--- config.mk ---
export PLATFORM = ihp-sg13g2
export DESIGN_NAME = page_table_responder_flat
export DESIGN_NICKNAME = d
export VERILOG_FILES = /design/src/rtl/spec_tlb_pkg.sv /design/src/rtl/page_table_responder_if.sv /design/src/rtl/page_table_responder_array.sv /design/src/rtl/page_table_responder.sv /design/src/flat_wrapper.sv
export SDC_FILE = /design/constraint.sdc
export NUM_CORES = 1
export LEC_CHECK = 0
export BUFFER_PORTS_ARGS = -buffer_cell sg13g2_buf_2
export CELL_PAD_IN_SITES_DETAIL_PLACEMENT = 1
export CELL_PAD_IN_SITES_GLOBAL_PLACEMENT = 1
export CORE_ASPECT_RATIO = 0.9
export CORE_MARGIN = 22
export CORE_UTILIZATION = 45
export CTS_CLUSTER_SIZE = 5
export DETAILED_ROUTE_END_ITERATION = 12
export MAX_ROUTING_LAYER = Metal4
export PLACE_DENSITY = 0.67
export SLEW_MARGIN = 20
export SYNTH_ARGS = -nofsm -noshare
export SYNTH_HDL_FRONTEND = slang
export SYNTH_SLANG_ARGS = --single-unit
--- constraint.sdc ---
create_clock -name clk -period 2.05 [get_ports clk]
set_clock_uncertainty 0.15 [all_clocks]
set_input_delay 0.205 -clock clk [delete_from_list [all_inputs] [get_ports clk]]
set_output_delay 0.205 -clock clk [all_outputs]
set_load 0.02 [all_outputs]
--- src/rtl/spec_tlb_pkg.sv ---
// Shared widths, RECV field layout, table depths and walk FSM encoding
// for the page table responder.
package spec_tlb_pkg;

  localparam int VPN8_W   = 6;
  localparam int PPN8_W   = 6;
  localparam int VPN32_W  = 4;
  localparam int PPN32_W  = 4;

  localparam int DEPTH8   = 64;
  localparam int DEPTH32  = 16;

  localparam int RECV8_W        = VPN8_W + PPN8_W;
  localparam int RECV8_PPN_LSB  = 0;
  localparam int RECV8_VPN_LSB  = PPN8_W;
  localparam int RECV32_W       = VPN32_W + PPN32_W;
  localparam int RECV32_PPN_LSB = 0;
  localparam int RECV32_VPN_LSB = PPN32_W;

  localparam int WR_IDX_W = 6;
  localparam int CNT_W    = 4;

  typedef enum logic [0:0] {
    ST_IDLE = 1'b0,
    ST_WALK = 1'b1
  } walk_state_e;

  typedef enum logic [0:0] {
    PORT_8B  = 1'b0,
    PORT_32B = 1'b1
  } port_sel_e;

endpackage

--- src/rtl/page_table_responder_if.sv ---
// Request/response and table-write bundle for page_table_responder.
// PAGE_TABLE_FAULT_EN adds the per-port fault strobes.
interface page_table_responder_if;
  import spec_tlb_pkg::*;

  logic                  PAGE_8B_RQST;
  logic [VPN8_W-1:0]     PAGE_8B_LOOKUP;
  logic [RECV8_W-1:0]    PAGE_8B_RECV;
  logic                  PAGE_8B_COMPLETE;
  logic                  PAGE_32B_RQST;
  logic [VPN32_W-1:0]    PAGE_32B_LOOKUP;
  logic [RECV32_W-1:0]   PAGE_32B_RECV;
  logic                  PAGE_32B_COMPLETE;
  logic                  PT_WR_EN;
  logic                  PT_WR_SEL;
  logic [WR_IDX_W-1:0]   PT_WR_IDX;
  logic [PPN8_W-1:0]     PT_WR_PPN;
  logic                  PT_WR_VALID;
`ifdef PAGE_TABLE_FAULT_EN
  logic                  PAGE_8B_FAULT;
  logic                  PAGE_32B_FAULT;
`endif

  modport master (
`ifdef PAGE_TABLE_FAULT_EN
    input  PAGE_8B_FAULT, input PAGE_32B_FAULT,
`endif
    output PAGE_8B_RQST, PAGE_8B_LOOKUP, PAGE_32B_RQST, PAGE_32B_LOOKUP,
    output PT_WR_EN, PT_WR_SEL, PT_WR_IDX, PT_WR_PPN, PT_WR_VALID,
    input  PAGE_8B_RECV, PAGE_8B_COMPLETE, PAGE_32B_RECV, PAGE_32B_COMPLETE
  );

  modport slave (
`ifdef PAGE_TABLE_FAULT_EN
    output PAGE_8B_FAULT, output PAGE_32B_FAULT,
`endif
    input  PAGE_8B_RQST, PAGE_8B_LOOKUP, PAGE_32B_RQST, PAGE_32B_LOOKUP,
    input  PT_WR_EN, PT_WR_SEL, PT_WR_IDX, PT_WR_PPN, PT_WR_VALID,
    output PAGE_8B_RECV, PAGE_8B_COMPLETE, PAGE_32B_RECV, PAGE_32B_COMPLETE
  );

endinterface

--- src/rtl/page_table_responder_array.sv ---
// page_table_array: one page table, PPN storage in inferred RAM plus a
// resettable valid vector; registered read-first port.
module page_table_array #(
  parameter int DEPTH = 64,
  parameter int PPN_W = 6,
  localparam int AW   = $clog2(DEPTH)
) (
  input  logic             clk,
  input  logic             rst,
  input  logic             wr_en,
  input  logic [AW-1:0]    wr_addr,
  input  logic [PPN_W-1:0] wr_ppn,
  input  logic             wr_valid,
  input  logic             rd_en,
  input  logic [AW-1:0]    rd_addr,
  output logic [PPN_W-1:0] rd_ppn,
  output logic             rd_valid
);

  logic [PPN_W-1:0] mem_reg [DEPTH];
  logic [PPN_W-1:0] rd_ppn_reg;
  logic [DEPTH-1:0] valid_reg;
  logic             rd_valid_reg;

  // A read and write to the same entry on one edge returns the old contents.
  always_ff @(posedge clk) begin
    if (wr_en) mem_reg[wr_addr] <= wr_ppn;
    if (rd_en) rd_ppn_reg <= mem_reg[rd_addr];
  end

  always_ff @(posedge clk) begin
    if (rst) begin
      valid_reg    <= '0;
      rd_valid_reg <= 1'b0;
    end else begin
      if (wr_en) valid_reg[wr_addr] <= wr_valid;
      if (rd_en) rd_valid_reg <= valid_reg[rd_addr];
    end
  end

  assign rd_ppn   = rd_ppn_reg;
  assign rd_valid = rd_valid_reg;

endmodule

--- src/rtl/page_table_responder.sv ---
// Two-port page table responder: one shared walk engine, fixed LATENCY per
// response. PAGE_TABLE_FAULT_EN reports invalid entries as faults (PPN 0).
module page_table_responder #(
  parameter int unsigned LATENCY = 4
) (
  input  logic                   clk,
  input  logic                   rst,
  page_table_responder_if.slave  bus
);
  import spec_tlb_pkg::*;

  walk_state_e          state_reg, state_next;
  port_sel_e            sel_reg, sel_next;
  logic [CNT_W-1:0]     cnt_reg, cnt_next;
  logic                 grant8, grant32;

  logic                 slot8_full_reg, slot32_full_reg;
  logic [VPN8_W-1:0]    slot8_vpn_reg;
  logic [VPN32_W-1:0]   slot32_vpn_reg;
  logic [RECV8_W-1:0]   recv8_reg;
  logic [RECV32_W-1:0]  recv32_reg;
  logic                 complete8_reg, complete32_reg;

  logic                 cap8, cap32, avail8, avail32, done, done8, done32;
  logic [VPN8_W-1:0]    lk8;
  logic [VPN32_W-1:0]   lk32;
  logic [PPN8_W-1:0]    rd_ppn8, ppn8_resp;
  logic [PPN32_W-1:0]   rd_ppn32, ppn32_resp;
  logic                 rd_valid8, rd_valid32;

  // A request is only accepted into an empty slot; otherwise it is dropped.
  assign cap8    = bus.PAGE_8B_RQST  & ~slot8_full_reg;
  assign cap32   = bus.PAGE_32B_RQST & ~slot32_full_reg;
  assign avail8  = slot8_full_reg  | bus.PAGE_8B_RQST;
  assign avail32 = slot32_full_reg | bus.PAGE_32B_RQST;
  assign lk8     = slot8_full_reg  ? slot8_vpn_reg  : bus.PAGE_8B_LOOKUP;
  assign lk32    = slot32_full_reg ? slot32_vpn_reg : bus.PAGE_32B_LOOKUP;
  assign done    = (state_reg == ST_WALK) && (cnt_reg == '0);
  assign done8   = done && (sel_reg == PORT_8B);
  assign done32  = done && (sel_reg == PORT_32B);

  always_comb begin
    state_next = state_reg;
    sel_next   = sel_reg;
    cnt_next   = cnt_reg;
    grant8     = 1'b0;
    grant32    = 1'b0;
    case (state_reg)
      ST_IDLE: begin
        if (avail8)       grant8  = 1'b1;
        else if (avail32) grant32 = 1'b1;
      end
      ST_WALK: begin
        if (cnt_reg != '0) begin
          cnt_next = cnt_reg - CNT_W'(1);
        end else begin
          state_next = ST_IDLE;
          // Hand the engine straight to the other port for back-to-back service.
          if (sel_reg == PORT_8B) grant32 = avail32;
          else                    grant8  = avail8;
        end
      end
      default: state_next = ST_IDLE;
    endcase
    if (grant8 || grant32) begin
      state_next = ST_WALK;
      cnt_next   = CNT_W'(LATENCY - 1);
      sel_next   = grant8 ? PORT_8B : PORT_32B;
    end
  end

  always_ff @(posedge clk) begin
    if (rst) begin
      state_reg <= ST_IDLE;
      sel_reg   <= PORT_8B;
      cnt_reg   <= '0;
    end else begin
      state_reg <= state_next;
      sel_reg   <= sel_next;
      cnt_reg   <= cnt_next;
    end
  end

  // The grant edge is the snapshot: only the granted table performs a read.
  page_table_array #(.DEPTH(DEPTH8), .PPN_W(PPN8_W)) u_table8 (
    .clk(clk), .rst(rst),
    .wr_en(bus.PT_WR_EN & ~bus.PT_WR_SEL), .wr_addr(bus.PT_WR_IDX),
    .wr_ppn(bus.PT_WR_PPN), .wr_valid(bus.PT_WR_VALID),
    .rd_en(grant8), .rd_addr(lk8), .rd_ppn(rd_ppn8), .rd_valid(rd_valid8)
  );

  page_table_array #(.DEPTH(DEPTH32), .PPN_W(PPN32_W)) u_table32 (
    .clk(clk), .rst(rst),
    .wr_en(bus.PT_WR_EN & bus.PT_WR_SEL), .wr_addr(bus.PT_WR_IDX[VPN32_W-1:0]),
    .wr_ppn(bus.PT_WR_PPN[PPN32_W-1:0]), .wr_valid(bus.PT_WR_VALID),
    .rd_en(grant32), .rd_addr(lk32), .rd_ppn(rd_ppn32), .rd_valid(rd_valid32)
  );

`ifdef PAGE_TABLE_FAULT_EN
  logic fault8_reg, fault32_reg;
  assign ppn8_resp  = rd_valid8  ? rd_ppn8  : '0;
  assign ppn32_resp = rd_valid32 ? rd_ppn32 : '0;
  always_ff @(posedge clk) begin
    if (rst) begin
      fault8_reg  <= 1'b0;
      fault32_reg <= 1'b0;
    end else begin
      fault8_reg  <= done8  & ~rd_valid8;
      fault32_reg <= done32 & ~rd_valid32;
    end
  end
  assign bus.PAGE_8B_FAULT  = fault8_reg;
  assign bus.PAGE_32B_FAULT = fault32_reg;
`else
  assign ppn8_resp  = rd_valid8  ? rd_ppn8  : slot8_vpn_reg;
  assign ppn32_resp = rd_valid32 ? rd_ppn32 : slot32_vpn_reg;
`endif

  always_ff @(posedge clk) begin
    if (rst) begin
      slot8_full_reg  <= 1'b0;
      slot32_full_reg <= 1'b0;
      slot8_vpn_reg   <= '0;
      slot32_vpn_reg  <= '0;
      recv8_reg       <= '0;
      recv32_reg      <= '0;
      complete8_reg   <= 1'b0;
      complete32_reg  <= 1'b0;
    end else begin
      slot8_full_reg  <= (slot8_full_reg  & ~done8)  | cap8;
      slot32_full_reg <= (slot32_full_reg & ~done32) | cap32;
      if (cap8)  slot8_vpn_reg  <= bus.PAGE_8B_LOOKUP;
      if (cap32) slot32_vpn_reg <= bus.PAGE_32B_LOOKUP;
      complete8_reg  <= done8;
      complete32_reg <= done32;
      if (done8) begin
        recv8_reg[RECV8_VPN_LSB +: VPN8_W] <= slot8_vpn_reg;
        recv8_reg[RECV8_PPN_LSB +: PPN8_W] <= ppn8_resp;
      end
      if (done32) begin
        recv32_reg[RECV32_VPN_LSB +: VPN32_W] <= slot32_vpn_reg;
        recv32_reg[RECV32_PPN_LSB +: PPN32_W] <= ppn32_resp;
      end
    end
  end

  assign bus.PAGE_8B_RECV      = recv8_reg;
  assign bus.PAGE_8B_COMPLETE  = complete8_reg;
  assign bus.PAGE_32B_RECV     = recv32_reg;
  assign bus.PAGE_32B_COMPLETE = complete32_reg;

endmodule
--- src/flat_wrapper.sv ---
// flat-port wrapper written by rule: the top's interface ports become plain ports
module page_table_responder_flat import spec_tlb_pkg::*;
#(
  parameter int unsigned LATENCY = 4
)
  (clk, rst, bus_PAGE_8B_RQST, bus_PAGE_8B_LOOKUP, bus_PAGE_32B_RQST, bus_PAGE_32B_LOOKUP, bus_PT_WR_EN, bus_PT_WR_SEL, bus_PT_WR_IDX, bus_PT_WR_PPN, bus_PT_WR_VALID, bus_PAGE_8B_RECV, bus_PAGE_8B_COMPLETE, bus_PAGE_32B_RECV, bus_PAGE_32B_COMPLETE);
  page_table_responder_if bus_i ();
  input  logic clk;
  input  logic rst;
  input wire logic [$bits(bus_i.PAGE_8B_RQST)-1:0] bus_PAGE_8B_RQST;
  input wire logic [$bits(bus_i.PAGE_8B_LOOKUP)-1:0] bus_PAGE_8B_LOOKUP;
  input wire logic [$bits(bus_i.PAGE_32B_RQST)-1:0] bus_PAGE_32B_RQST;
  input wire logic [$bits(bus_i.PAGE_32B_LOOKUP)-1:0] bus_PAGE_32B_LOOKUP;
  input wire logic [$bits(bus_i.PT_WR_EN)-1:0] bus_PT_WR_EN;
  input wire logic [$bits(bus_i.PT_WR_SEL)-1:0] bus_PT_WR_SEL;
  input wire logic [$bits(bus_i.PT_WR_IDX)-1:0] bus_PT_WR_IDX;
  input wire logic [$bits(bus_i.PT_WR_PPN)-1:0] bus_PT_WR_PPN;
  input wire logic [$bits(bus_i.PT_WR_VALID)-1:0] bus_PT_WR_VALID;
  output wire logic [$bits(bus_i.PAGE_8B_RECV)-1:0] bus_PAGE_8B_RECV;
  output wire logic [$bits(bus_i.PAGE_8B_COMPLETE)-1:0] bus_PAGE_8B_COMPLETE;
  output wire logic [$bits(bus_i.PAGE_32B_RECV)-1:0] bus_PAGE_32B_RECV;
  output wire logic [$bits(bus_i.PAGE_32B_COMPLETE)-1:0] bus_PAGE_32B_COMPLETE;
  assign bus_i.PAGE_8B_RQST = bus_PAGE_8B_RQST;
  assign bus_i.PAGE_8B_LOOKUP = bus_PAGE_8B_LOOKUP;
  assign bus_i.PAGE_32B_RQST = bus_PAGE_32B_RQST;
  assign bus_i.PAGE_32B_LOOKUP = bus_PAGE_32B_LOOKUP;
  assign bus_i.PT_WR_EN = bus_PT_WR_EN;
  assign bus_i.PT_WR_SEL = bus_PT_WR_SEL;
  assign bus_i.PT_WR_IDX = bus_PT_WR_IDX;
  assign bus_i.PT_WR_PPN = bus_PT_WR_PPN;
  assign bus_i.PT_WR_VALID = bus_PT_WR_VALID;
  assign bus_PAGE_8B_RECV = bus_i.PAGE_8B_RECV;
  assign bus_PAGE_8B_COMPLETE = bus_i.PAGE_8B_COMPLETE;
  assign bus_PAGE_32B_RECV = bus_i.PAGE_32B_RECV;
  assign bus_PAGE_32B_COMPLETE = bus_i.PAGE_32B_COMPLETE;
  page_table_responder #(.LATENCY(LATENCY)) u_core (.clk(clk), .rst(rst), .bus(bus_i));
endmodule
**Word level (Yosys, flattened, before mapping)**

Memories as Yosys holds them, arrays and structs flattened. A register that Yosys moved wholly into a read port is not among the register bits.
Cells that the tools add are included.
Widths: inputs -> output; s select.

- Flip-flop bits (word level): 122
- RAM bits: 448
- Input port bits: 29
- Memories: 2
- Latch bits: 0
- Output and inout port bits: 22
- Memory bits (read-only): 0
- Word-level logic and storage cells: 89

Memory list:

| memory | depth | width | read ports | clocked after Yosys merged registers in | wr ports | line | text |
|---|---|---|---|---|---|---|---|
| u_core.u_table8.mem_reg | 64 | 6 | 1 | 1 | 1 | page_table_responder_array.sv:20 | `logic [PPN_W-1:0] mem_reg [DEPTH];` |
| u_core.u_table32.mem_reg | 16 | 4 | 1 | 1 | 1 | page_table_responder_array.sv:20 |  |

- Bitwise operators: 17
- Reductions and logical operators: 13
- $add $sub $neg: 1
- Mux-type cells: 34
- Equal/unequal tests: 0
- Multiply operators: 0
- Order comparisons: 6
- Shift operators: 0
- Div/mod/pow operators: 0

Operator list:

| operator | count |
|---|---|
| $bwmux 64 | 1 |
| $mux 1 | 19 |
| $bwmux 16 | 1 |
| $lt 6x7->1 const B | 2 |
| $mux 6 | 2 |
| $lt 4x5->1 const B | 2 |
| $mux 4 | 2 |
| $not 1->1 | 7 |
| $and 1x1->1 | 6 |
| $bmux 1 s6 | 1 |
| $demux 1 s6 | 1 |
| $ge 6x1->1 const B | 1 |
| $mux 2 | 3 |
| $logic_and 1x1->1 | 5 |
| $bmux 1 s4 | 1 |
| $demux 1 s4 | 1 |
| $ge 4x1->1 const B | 1 |
| $logic_not 4->1 | 1 |
| $or 1x1->1 | 4 |
| $pmux 1 s2 | 2 |
| $reduce_and 2->1 | 2 |
| $reduce_bool 2->1 | 2 |
| $reduce_bool 4->1 | 1 |
| $sub 4x1->4 const B | 1 |
| 2 further kinds | 2 |

**Depth between registers and ports, before layout**

Gate-level depths: netlist of run 1.

- Depth in word-level cells: 7
- Mapped depth: 12
- Mapped depth without buffers: 7

**Modules after synthesis**

From an unflattened synthesis of run 1, not the netlist that was laid out.

- Cells, all modules: 2061
- Area total of the unflattened synthesis: 51804.6 um2

Modules (own cells, without submodules):

| module | area an instance (um2) | instances | seq. area each (um2) | cells each |
|---|---|---|---|---|
| page_table_array at u_core.u_table8 | 40626.1 | 1 | 22289.9 | 1555 |
| page_table_array at u_core.u_table32 | 7440.9 | 1 | 4164.0 | 293 |
| page_table_responder | 3737.7 | 1 | 1959.6 | 213 |

**Least setup slack after synthesis of run 1**

OpenSTA, ideal clock, no wires.

- Path type: reg2reg
- From: reg u_core.slot8_full_reg
- To: reg u_core.u_table8.rd_valid_reg (netlist: u_core.u_table8.rd_valid)
- Library setup time: 117 ps
- Slack: 417 ps
- Data arrival time: 1366 ps
- Path buffers: 4
- Cell stages (with the launch flop): 12
- Path through: dfrbpq_1 -> buf_16 -> mux2_2 -> buf_8 -> buf_16 -> buf_16 -> mux2_2 -> a221oi_1 -> o21ai_1 -> nand4_1 -> a221oi_1 -> a21o_1

- Word-level cells in the longest chain between the ends: 4
- Elaborated cells on any way between the ends: 8
- Classes of those cells: 7 x mux; 1 x bitwise

Ends and longest elaborated chain:

| element | line | text |
|---|---|---|
| from (decl) | page_table_responder.sv:17 | `logic slot8_full_reg, slot32_full_reg;` |
| from (signal assigned) | page_table_responder.sv:130 | `slot8_full_reg <= (slot8_full_reg & ~done8) \| cap8;` |
| parallel branches: the longest is 4 deep, another holds $mux 6 | - |  |
| to (signal assigned) | page_table_responder_array.sv:37 | `if (rd_en) rd_valid_reg <= valid_reg[rd_addr];` |
| to (decl) | page_table_responder_array.sv:23 | `logic rd_valid_reg;` |

Several ways; the timed one is not identified. The select of a mux whose other input is x is not followed.
A chain may end at the register's enable or synchronous reset.

**Worst setup path in the final report of run 1**

- From: in bus_PAGE_8B_LOOKUP[2]
- To: reg u_core.u_table8.rd_ppn_reg[5] (netlist: u_core.u_table8.rd_ppn[5]), read port of u_core.u_table8.mem_reg

- Word-level cells in the longest chain between the ends: 1

Ends and longest elaborated chain:

| element | line | text |
|---|---|---|
| from (decl) | flat_wrapper.sv:11 | `input wire logic [$bits(bus_i.PAGE_8B_LOOKUP)-1:0] bus_PAGE_8B_LOOKUP;` |
| $mux 6 | page_table_responder.sv:36 | `assign lk8 = slot8_full_reg ? slot8_vpn_reg : bus.PAGE_8B_LOOKUP;` |
| to (decl) | page_table_responder_array.sv:21 | `logic [PPN_W-1:0] rd_ppn_reg;` |

Every way passes these cells.

==> impl_metrics.env, run 1 <==
export IMPL_placed_cells=2842
export IMPL_leakage_nw=3260
export IMPL_post_route_period_util_pct=96.6
export IMPL_die_w_um=400
export IMPL_worst_pin_slew_ps=530
export IMPL_clock_fmax_mhz=505
export IMPL_grt_usage_pct=14.4
export IMPL_dr_pass1_iters=4
export IMPL_rsz0062_at_grt="yes"
export IMPL_swShare_pct=16.9
export IMPL_grt_first_pass_wirelength_um=171000
export IMPL_combPwrFrac_pct=7.1
export IMPL_layout_drive_gt1_share_pct=10.8
export IMPL_cts_max_path_buffers=4
export IMPL_drcViolationCount=0
export IMPL_p_clk_share_pct=46.7
export IMPL_via_per_inst=6.14
export IMPL_setup_tns_ps=0
export IMPL_cts_buffers_inserted=165
export IMPL_end_kind="flip-flop"
export IMPL_dieArea_um2=146000
export IMPL_die_h_um=365
export IMPL_path_class="primary input to flip-flop"
export IMPL_critPathLaunchType="primary input"
export IMPL_grt_overflow=0
export IMPL_cts_sinks=580
export IMPL_nWellTaps=0
export IMPL_grt_start_max_net_pins=17
export IMPL_htreeDepth=5
export IMPL_dp_slack_ps=-99.5
export IMPL_cp_max_fo=8
export IMPL_port_buffers=50
export IMPL_vdd_ir_drop_worst_mv=9.03
export IMPL_violations="max-fanout violations"
export IMPL_place_area_um2=56100
export IMPL_antenna_found_initial=1
export IMPL_cts_tree="done"
export IMPL_yosysSeqAreaShare_pct=55.3
export IMPL_finalCriticalPeriod_ps=1980
export IMPL_drv_fanout=1
export IMPL_cts_root_buf="buf_16"
export IMPL_ys_seq_elements=580
export IMPL_use_metal2_pct=24.7
export IMPL_setup_worst_path_start="bus_PAGE_8B_LOOKUP[2]"
export IMPL_p_seq_share_pct=46.2
export IMPL_synth_area_um2=51400
export IMPL_drv_slew=0
export IMPL_yosys_warnings=1
export IMPL_crit_arrival_ps=2100
export IMPL_p_sw_mw=6.22
export IMPL_syn2layout_area_growth_pct=26.0
export IMPL_finalWeightedCongestion=0.631
export IMPL_power_density_nw_per_um2=568
export IMPL_pin_count=51
export IMPL_status="finished, violations left"
export IMPL_antenna_cells=0
export IMPL_fin_ws_ps=68.9
export IMPL_r2r_start="u_core.slot8_full_reg"
export IMPL_setup_violations=0
export IMPL_core_um2=113000
export IMPL_intPower_mw=30.6
export IMPL_min_path_type="primary input to flip-flop"
export IMPL_dp_hpwl_um=87300
export IMPL_fin_util_pct=57.3
export IMPL_insertion_delay_ps=400
export IMPL_drtAntennaViolNets=0
export IMPL_routed_wl_um=116000
export IMPL_wl_per_cell_um=38.0
export IMPL_power_mw=36.8
export IMPL_hold_violations=0
export IMPL_final_area_um2=64800
export IMPL_final_nets=3074
export IMPL_yosys_cell_types_count=34
export IMPL_grt_use_metal4_pct=0.583
export IMPL_clk_pin_slew_worst_paths_ps=20
export IMPL_stdcell_count=3055
export IMPL_hold_start="bus_PAGE_8B_RQST"
export IMPL_synth_avg_cell_area_um2=23.9
export IMPL_grtUsagemetal3_pct=17.1
export IMPL_synth_cells=2147
export IMPL_maxCapViolCount=0
export IMPL_whs_ps=53.7
export IMPL_required_ps=2170
export IMPL_vias=18800
export IMPL_grt_pass1_vias=20800
export IMPL_start_util_pct=45.5
export IMPL_largest_register_ff_count=384
export IMPL_busiest_layer="Metal2"
export IMPL_drt_initial_drc_count=878
export IMPL_slew_limit_headroom_pct=78.8
export IMPL_rows=84
-- what timing repair did --
item	in CTS	in global routing
gates resized for setup	1	18
setup buffers	2	12
pin swaps	0	7
endpoints found under the setup margin	2	6
hold endpoints to repair	23	0
gates cloned	0	0
hold buffers	23	0
-- power groups by stage --
| stage | Sequential (mW) | Clock, mW | Combinational [mW] |
|---|---|---|---|
| 4_1_cts | 17.0 | 17.3 | 2.56 |
| 5_1_grt | 17.1 | 17.8 | 2.80 |
| 3_3_place_gp | 17.1 | 0 | 2.46 |
| 2_1_floorplan | 16.9 | 0 | 1.95 |
| 3_5_place_dp | 17.1 | 0 | 2.50 |
| 6_report | 17.0 | 17.2 | 2.59 |
-- Yosys cell counts, drive strengths merged --
cell type | number | area share (%)
dfrbpq | 580 | 55
mux2 | 549 | 19
buf | 271 | 5.7
nand2 | 126 | 1.8
mux4 | 120 | 8.9
nor2 | 117 | 1.7
a21oi | 112 | 2.0
o21ai | 72 | 1.3
nor2b | 36 | 0.64
nor3 | 34 | 0.63
a221oi | 29 | 0.82
nand2b | 26 | 0.47
or2 | 18 | 0.32
nand3 | 11 | 0.19
nor4 | 10 | 0.21
nand4 | 9 | 0.19
a22oi | 8 | 0.17
a21o | 5 | 0.12
inv | 5 | 0.053
nand3b | 4 | 0.099
and4 | 2 | 0.056
and2 | 1 | 0.018
and3 | 1 | 0.025
tiehi | 1 | 0.014
-- layout by cell type, fill, tap and decap left out, types with 2 or more instances in the layout --
cell type,netlist,final
inv_1,5,5
nor3_2,2,2
nand3_1,11,11
nor2_1,116,116
nand4_1,9,9
nand2_1,125,125
a22oi_1,8,8
or2_1,18,18
dfrbpq_1,580,579
buf_2,100,93
mux4_1,120,120
nor3_1,32,32
o21ai_1,72,72
a21o_1,5,4
mux2_1,547,545
and4_1,2,2
nand3b_1,4,4
buf_1,114,261
buf_16,5,179
nand2b_1,25,25
buf_8,23,21
mux2_2,2,4
buf_4,29,23
a221oi_1,29,29
a21oi_1,110,109
dlygate4sd3_1,0,23
tiehi,1,580
a21oi_2,2,3
nor2b_1,36,36
nor4_1,10,9
-- routing by layer --
layer,share of wire [%],wire [µm]
Metal3,45,52200
Metal4,3.0,3450
Metal5,0,0
Metal2,52,60500
-- cell type report --
class | count | area (µm²)
inverters | 5 | 27.2
repair buffers | 423 | 4030
fillers | 6415 | 48200
flip-flops and latches | 580 | 28400
multi-input cells | 1290 | 20000
tie cells | 580 | 4210
clock buffers | 177 | 8030
-- worst max-delay path, cell delays in order --
cell and delay, ps:
dlygate4sd3_1 350, buf_2 100, mux2_2 160, buf_1 110, buf_8 90, buf_8 90
buf_4 140, mux4_1 280, mux4_1 220, a221oi_1 160, or2_1 130, nand3_1 70
-- cells by family (layout without fill, tap and decap cells) --
group                  Yosys count  count (layout)  synth area share [%]
buffers and inverters          276             605                  5.74
other                            1             580                0.0141
and+or+nand+nor                395             395                  6.29
AOI/OAI and AO/OA              226             226                  4.38
DFF                            580             580                  55.3
muxes                          669             669                  28.3
-- path summary, 6_finish.rpt --
kind | end | slack (ps) | depth (start not counted)
setup / recovery | u_core.u_table8.rd_ppn[5] | 70 | 12
setup reg to reg | u_core.u_table8.rd_ppn[5] | 100 | 10
hold reg to reg | u_core.bus.PAGE_32B_RECV[7] | 150 | 2
hold / removal | u_core.slot8_vpn_reg[4] | 50 | 4
Note: power is estimated with default switching activity, not from simulation.
==> run 2, diff against run 1 <==
--- a/config.mk
+++ b/config.mk
@@ -10,11 +10,11 @@
 export CELL_PAD_IN_SITES_GLOBAL_PLACEMENT = 1
 export CORE_ASPECT_RATIO = 0.9
 export CORE_MARGIN = 22
-export CORE_UTILIZATION = 45
+export CORE_UTILIZATION = 53
 export CTS_CLUSTER_SIZE = 5
 export DETAILED_ROUTE_END_ITERATION = 12
 export MAX_ROUTING_LAYER = Metal4
-export PLACE_DENSITY = 0.67
+export PLACE_DENSITY = 0.78
 export SLEW_MARGIN = 20
 export SYNTH_ARGS = -nofsm -noshare
 export SYNTH_HDL_FRONTEND = slang
==> run 2 against run 1 <==
Net effect:
- the flow still finishes with violations (max-fanout violations)
- routed wire length grew 3.8%
- global-route usage grew 2.6 points
- critical endpoint is now u_core.u_table8.rd_ppn[0]
- cell count rose by 0.43%
- first-iteration DRC count up 37%
- maximum frequency is 0.35% lower
- via count grew 5.3%
- count of clock-buffer cells in the layout did not move
- sequential power about the same
- critical path depth is 3 lower
- largest cell class unchanged
- combinational power up 2%
==> impl_metrics.env, run 2 (synthesis results as in run 1) <==
export IMPL_cts_buffers_inserted=165
export IMPL_busiest_layer="Metal2"
export IMPL_routed_wl_um=121000
export IMPL_dp_hpwl_um=85000
export IMPL_vdd_ir_drop_worst_mv=12.8
export IMPL_drv_slew=0
export IMPL_grt_pass1_vias=21200
export IMPL_wl_per_cell_um=39.3
export IMPL_largest_register_ff_count=384
export IMPL_grtUsagemetal3_pct=18.5
export IMPL_syn2layout_area_growth_pct=26.0
export IMPL_slew_limit_headroom_pct=81.4
export IMPL_post_route_period_util_pct=97.0
export IMPL_violations="max-fanout violations"
export IMPL_nWellTaps=0
export IMPL_leakage_nw=2150
export IMPL_final_nets=3087
export IMPL_multi_input_area_um2=20000
export IMPL_crit_chain="dlygate4sd3_1, mux2_2, buf_8, buf_2, mux4_1, mux2_1, nand3_1, and4_1, a221oi_1"
export IMPL_clock_fmax_mhz=503
export IMPL_drtAntennaViolNets=0
export IMPL_dieArea_um2=126000
export IMPL_cts_tree="done"
export IMPL_antenna_found_initial=0
export IMPL_setup_violations=0
export IMPL_final_common_cell="tiehi"
export IMPL_power_density_nw_per_um2=569
export IMPL_finalCriticalPeriod_ps=1990
export IMPL_grt_use_metal4_pct=0.398
export IMPL_port_buffers=50
export IMPL_pin_count=51
export IMPL_min_path_type="primary input to flip-flop"
export IMPL_status="finished, violations left"
export IMPL_drt_initial_drc_count=1200
export IMPL_slowest_stage="dlygate4sd3_1"
export IMPL_layout_drive_gt1_share_pct=11.2
export IMPL_required_ps=2150
export IMPL_via_per_inst=6.44
export IMPL_whs_ps=129
export IMPL_grt_overflow=0
export IMPL_use_metal2_pct=31.6
export IMPL_final_seq_area_um2=28400
export IMPL_crit_arrival_ps=2090
export IMPL_rsz0062_at_grt="no"
export IMPL_maxCapViolCount=0
export IMPL_cts_sinks=580
export IMPL_insertion_delay_ps=400
export IMPL_critPathLaunchType="primary input"
export IMPL_finalWeightedCongestion=0.623
export IMPL_cp_max_fo=8
export IMPL_max_stage_delay_ps=470
export IMPL_htreeDepth=5
export IMPL_cts_root_buf="buf_16"
export IMPL_n_fill_cell=5070
export IMPL_mostFrequentLayoutCells="580 x tiehi, 578 x dfrbpq_1, 545 x mux2_1"
export IMPL_rows=77
export IMPL_drv_fanout=1
export IMPL_cts_max_path_buffers=4
export IMPL_antenna_cells=0
export IMPL_power_mw=36.9
export IMPL_worst_pin_slew_ps=465
export IMPL_die_h_um=339
export IMPL_core_um2=95400
export IMPL_grt_start_max_net_pins=17
export IMPL_vias=19800
export IMPL_path_class="primary input to flip-flop"
export IMPL_clk_pin_slew_worst_paths_ps=20
export IMPL_hold_violations=0
export IMPL_grt_usage_pct=17.0
export IMPL_die_w_um=372
export IMPL_dr_pass1_iters=4
export IMPL_grt_first_pass_wirelength_um=178000
export IMPL_drcViolationCount=0
export IMPL_start_util_pct=53.9
export IMPL_end_kind="flip-flop"
run 2: changes by cell type in the layout (fill, tap and decap cells not counted), moves of 2 or more:
cell and delta:
buf_1 -5, buf_16 -2, buf_2 +24, buf_4 -9, buf_8 -3, dlygate4sd3_1 +8
run 2: path summary, 6_finish.rpt:
check	from	endpoint	slack, ps	depth (start not counted)
setup / recovery	bus_PAGE_8B_LOOKUP[0]	u_core.u_table8.rd_ppn[0]	60	9
hold / removal	bus_PT_WR_PPN[3]	u_core.u_table8.mem_reg[31][3]	130	3
setup reg to reg	u_core.slot8_full_reg	u_core.u_table8.rd_ppn[0]	90	9
hold reg to reg	u_core.bus.PAGE_32B_RECV[6]	u_core.bus.PAGE_32B_RECV[6]	150	2
run 2: power breakdown:
| part | switching (mW) | total (mW) | internal (mW) |
|---|---|---|---|
| clock | 4.69 | 17.2 | 12.5 |
| sequential | 0.398 | 17.0 | 16.6 |
| combinational | 1.26 | 2.64 | 1.38 |
| total | 6.35 | 36.9 | 30.5 |
run 2: what timing repair did:
| action | 4_1_cts | 5_1_grt |
|---|---|---|
| endpoints found under the setup margin | 3 | 7 |
| pin swaps | 0 | 3 |
| setup buffers | 0 | 4 |
| cloned | 0 | 0 |
| endpoints found under the hold margin | 32 | 0 |
| hold buffers | 31 | 0 |
| resized for setup | 2 | 11 |
run 2: routing by layer:
metal / vias up / wire length, µm
Metal2: 9681 / 65800
Metal3: 548 / 50200
Metal1: 9530 / -
Metal5: - / 0
Metal4: 0 / 4590
run 2: worst max-delay path, delay by kind of cell:
| family | cells | cell delay, ps |
|---|---|---|
| muxes | 3 | 630 |
| AOI/OAI and AO/OA | 1 | 180 |
| buffers and inverters | 3 | 720 |
| and+or+nand+nor | 2 | 350 |
run 2: through the flow:
| stage | setup TNS (ps) | std cells | area, µm² | utilization (%) | worst slack, ps |
|---|---|---|---|---|---|
| detailed placement | -80.7 | 2857 | 56200 | 58.9 | -59.9 |
| global placement | 0 | 2856 | 56200 | 58.9 | 107 |
| global route | 0 | 3068 | 64800 | 67.9 | 3.61 |
| finish | 0 | 3068 | 64800 | 67.9 | 61.9 |
| floorplan | 0 | 2726 | 55600 | - | 417 |
| CTS | 0 | 3065 | 64700 | 67.8 | 4.06 |
run 2: area by class of cell:
type                    instances  share of cell area [%]
inverters                       5                  0.0420
clock buffers                 177                    12.4
tie cells                     580                    6.50
repair buffers                436                    6.26
multi-input cells            1290                    30.9
flip-flops and latches        580                    43.9
==> run 3, diff against run 2 <==
--- a/config.mk
+++ b/config.mk
@@ -15,6 +15,7 @@
 export DETAILED_ROUTE_END_ITERATION = 12
 export MAX_ROUTING_LAYER = Metal4
 export PLACE_DENSITY = 0.78
+export SETUP_SLACK_MARGIN = 0.1
 export SLEW_MARGIN = 20
 export SYNTH_ARGS = -nofsm -noshare
 export SYNTH_HDL_FRONTEND = slang
==> run 3 against run 2 <==
Net effect:
- the flow still finishes with violations (max-fanout violations)
- setup slack improved by 58 ps
- register-to-register slack improved by 50 ps
- sequential cell count did not move
- hold slack got worse by 75 ps
- critical endpoint is now u_core.u_table8.rd_valid
==> impl_metrics.env, run 3 (synthesis results as in run 1) <==
export IMPL_wl_per_cell_um=39.4
export IMPL_metal2Wirelength_um=65800
export IMPL_crit_chain="dlygate4sd3_1, buf_2, mux2_1, buf_2, mux4_1, mux2_1, a221oi_1, a221oi_1, a21o_1"
export IMPL_dr_pass1_iters=5
export IMPL_cp_max_fo=8
export IMPL_required_ps=2180
export IMPL_grt_use_metal4_pct=0.531
export IMPL_post_route_period_util_pct=94.2
export IMPL_rsz0062_at_grt="yes"
export IMPL_whs_ps=53.7
export IMPL_maxCapViolCount=0
export IMPL_use_metal2_pct=31.4
export IMPL_critPathLaunchType="primary input"
export IMPL_final_area_um2=65100
export IMPL_grt_pass1_vias=21300
export IMPL_mostFrequentLayoutCells="580 x tiehi, 578 x dfrbpq_1, 539 x mux2_1"
export IMPL_wl_metal3_um=50600
export IMPL_dp_hpwl_um=85000
export IMPL_via_per_inst=6.45
export IMPL_leakage_nw=2130
export IMPL_crit_arrival_ps=2060
export IMPL_max_stage_delay_ps=380
export IMPL_slew_limit_headroom_pct=81.9
export IMPL_busiest_layer="Metal2"
export IMPL_start_util_pct=53.9
export IMPL_cts_buffers_inserted=165
export IMPL_finalCriticalPeriod_ps=1930
export IMPL_grt_first_pass_wirelength_um=178000
export IMPL_nWellTaps=0
export IMPL_drv_slew=0
export IMPL_insertion_delay_ps=400
export IMPL_finalWeightedCongestion=0.623
export IMPL_htreeDepth=5
export IMPL_power_mw=37.0
export IMPL_clock_fmax_mhz=518
export IMPL_setup_violations=0
export IMPL_antenna_found_initial=0
export IMPL_grtUsagemetal3_pct=18.7
export IMPL_power_density_nw_per_um2=567
export IMPL_rows=77
export IMPL_cts_max_path_buffers=4
export IMPL_end_kind="flip-flop"
export IMPL_slowest_stage="dlygate4sd3_1"
export IMPL_clk_pin_slew_worst_paths_ps=20
export IMPL_cts_root_buf="buf_16"
export IMPL_r2r_setup_slack_ps=140
export IMPL_dieArea_um2=126000
export IMPL_drtAntennaViolNets=0
export IMPL_status="finished, violations left"
export IMPL_syn2layout_area_growth_pct=26.7
export IMPL_drt_initial_drc_count=1228
export IMPL_hold_violations=0
export IMPL_final_nets=3100
export IMPL_largest_register_ff_count=384
export IMPL_path_class="primary input to flip-flop"
export IMPL_violations="max-fanout violations"
export IMPL_routed_wl_um=121000
export IMPL_cts_tree="done"
export IMPL_metal4_length_um=4860
export IMPL_drcViolationCount=0
export IMPL_die_h_um=339
export IMPL_layout_drive_gt1_share_pct=11.8
export IMPL_place_area_um2=56200
export IMPL_drv_fanout=1
export IMPL_min_path_type="primary input to flip-flop"
export IMPL_cts_sinks=580
export IMPL_worst_pin_slew_ps=455
export IMPL_final_common_cell="tiehi"
export IMPL_grt_overflow=0
export IMPL_core_um2=95400
export IMPL_port_buffers=50
export IMPL_pin_count=51
export IMPL_grt_usage_pct=17.0
export IMPL_grt_start_max_net_pins=17
export IMPL_vdd_ir_drop_worst_mv=12.8
export IMPL_die_w_um=372
export IMPL_antenna_cells=0
export IMPL_vias=19900
## run 3: changes by cell type in the layout (fill, tap and decap cells not counted), sizes merged
cell,delta
buf,+14
dlygate4sd3,-1
## run 3: worst paths after layout
path | start | endpoint | cells after the start
max | bus_PAGE_8B_LOOKUP[1] | u_core.u_table8.rd_valid | 9
min | bus_PAGE_8B_RQST | u_core.slot8_full_reg | 4
max reg2reg | u_core.slot8_full_reg | u_core.u_table8.rd_valid | 10
min reg2reg | u_core.bus.PAGE_32B_RECV[6] | u_core.bus.PAGE_32B_RECV[6] | 2
## run 3: area by class of cell
| type | count | area, µm² |
|---|---|---|
| multi-input cells | 1290 | 20100 |
| fillers | 5058 | 30300 |
| flip-flops and latches | 580 | 28400 |
| repair buffers | 449 | 4350 |
| tie cells | 580 | 4210 |
| inverters | 5 | 27.2 |
| clock buffers | 177 | 8030 |
## run 3: worst max-delay path, delay by kind of cell
family	cells	cell delay, ps
AO/OA/AOI/OAI	3	480
buffers and inverters	3	710
multiplexers	3	660
## run 3: per-layer routing
layer   up-vias  part of all wire, %
Metal5        -                    0
Metal4        0                  4.0
Metal3      546                   42
Metal2     9750                   54
Metal1     9567                    -
## run 3: what timing repair did
action,4_1_cts,5_1_grt
setup buffers,1,16
resized for setup,10,43
pin swaps,2,14
cloned,0,0
hold buffers,30,0
setup endpoints to repair,7,7
hold endpoints to repair,31,0
## run 3: per-stage QoR
stage	util [%]	TNS (ps)	setup slack, ps	std cells
floorplan	-	0	417	2726
global placement	58.9	0	107	2856
CTS	67.8	0	74.8	3065
global route	68.2	0	69.8	3081
finish	68.2	0	120	3081
detailed placement	58.9	-80.7	-59.9	2857
## run 3: power by group
| part | switching, mW | internal, mW | total (mW) |
|---|---|---|---|
| sequential | 0.399 | 16.6 | 17.0 |
| combinational | 1.27 | 1.42 | 2.69 |
| clock | 4.70 | 12.5 | 17.2 |
| total | 6.37 | 30.6 | 37.0 |
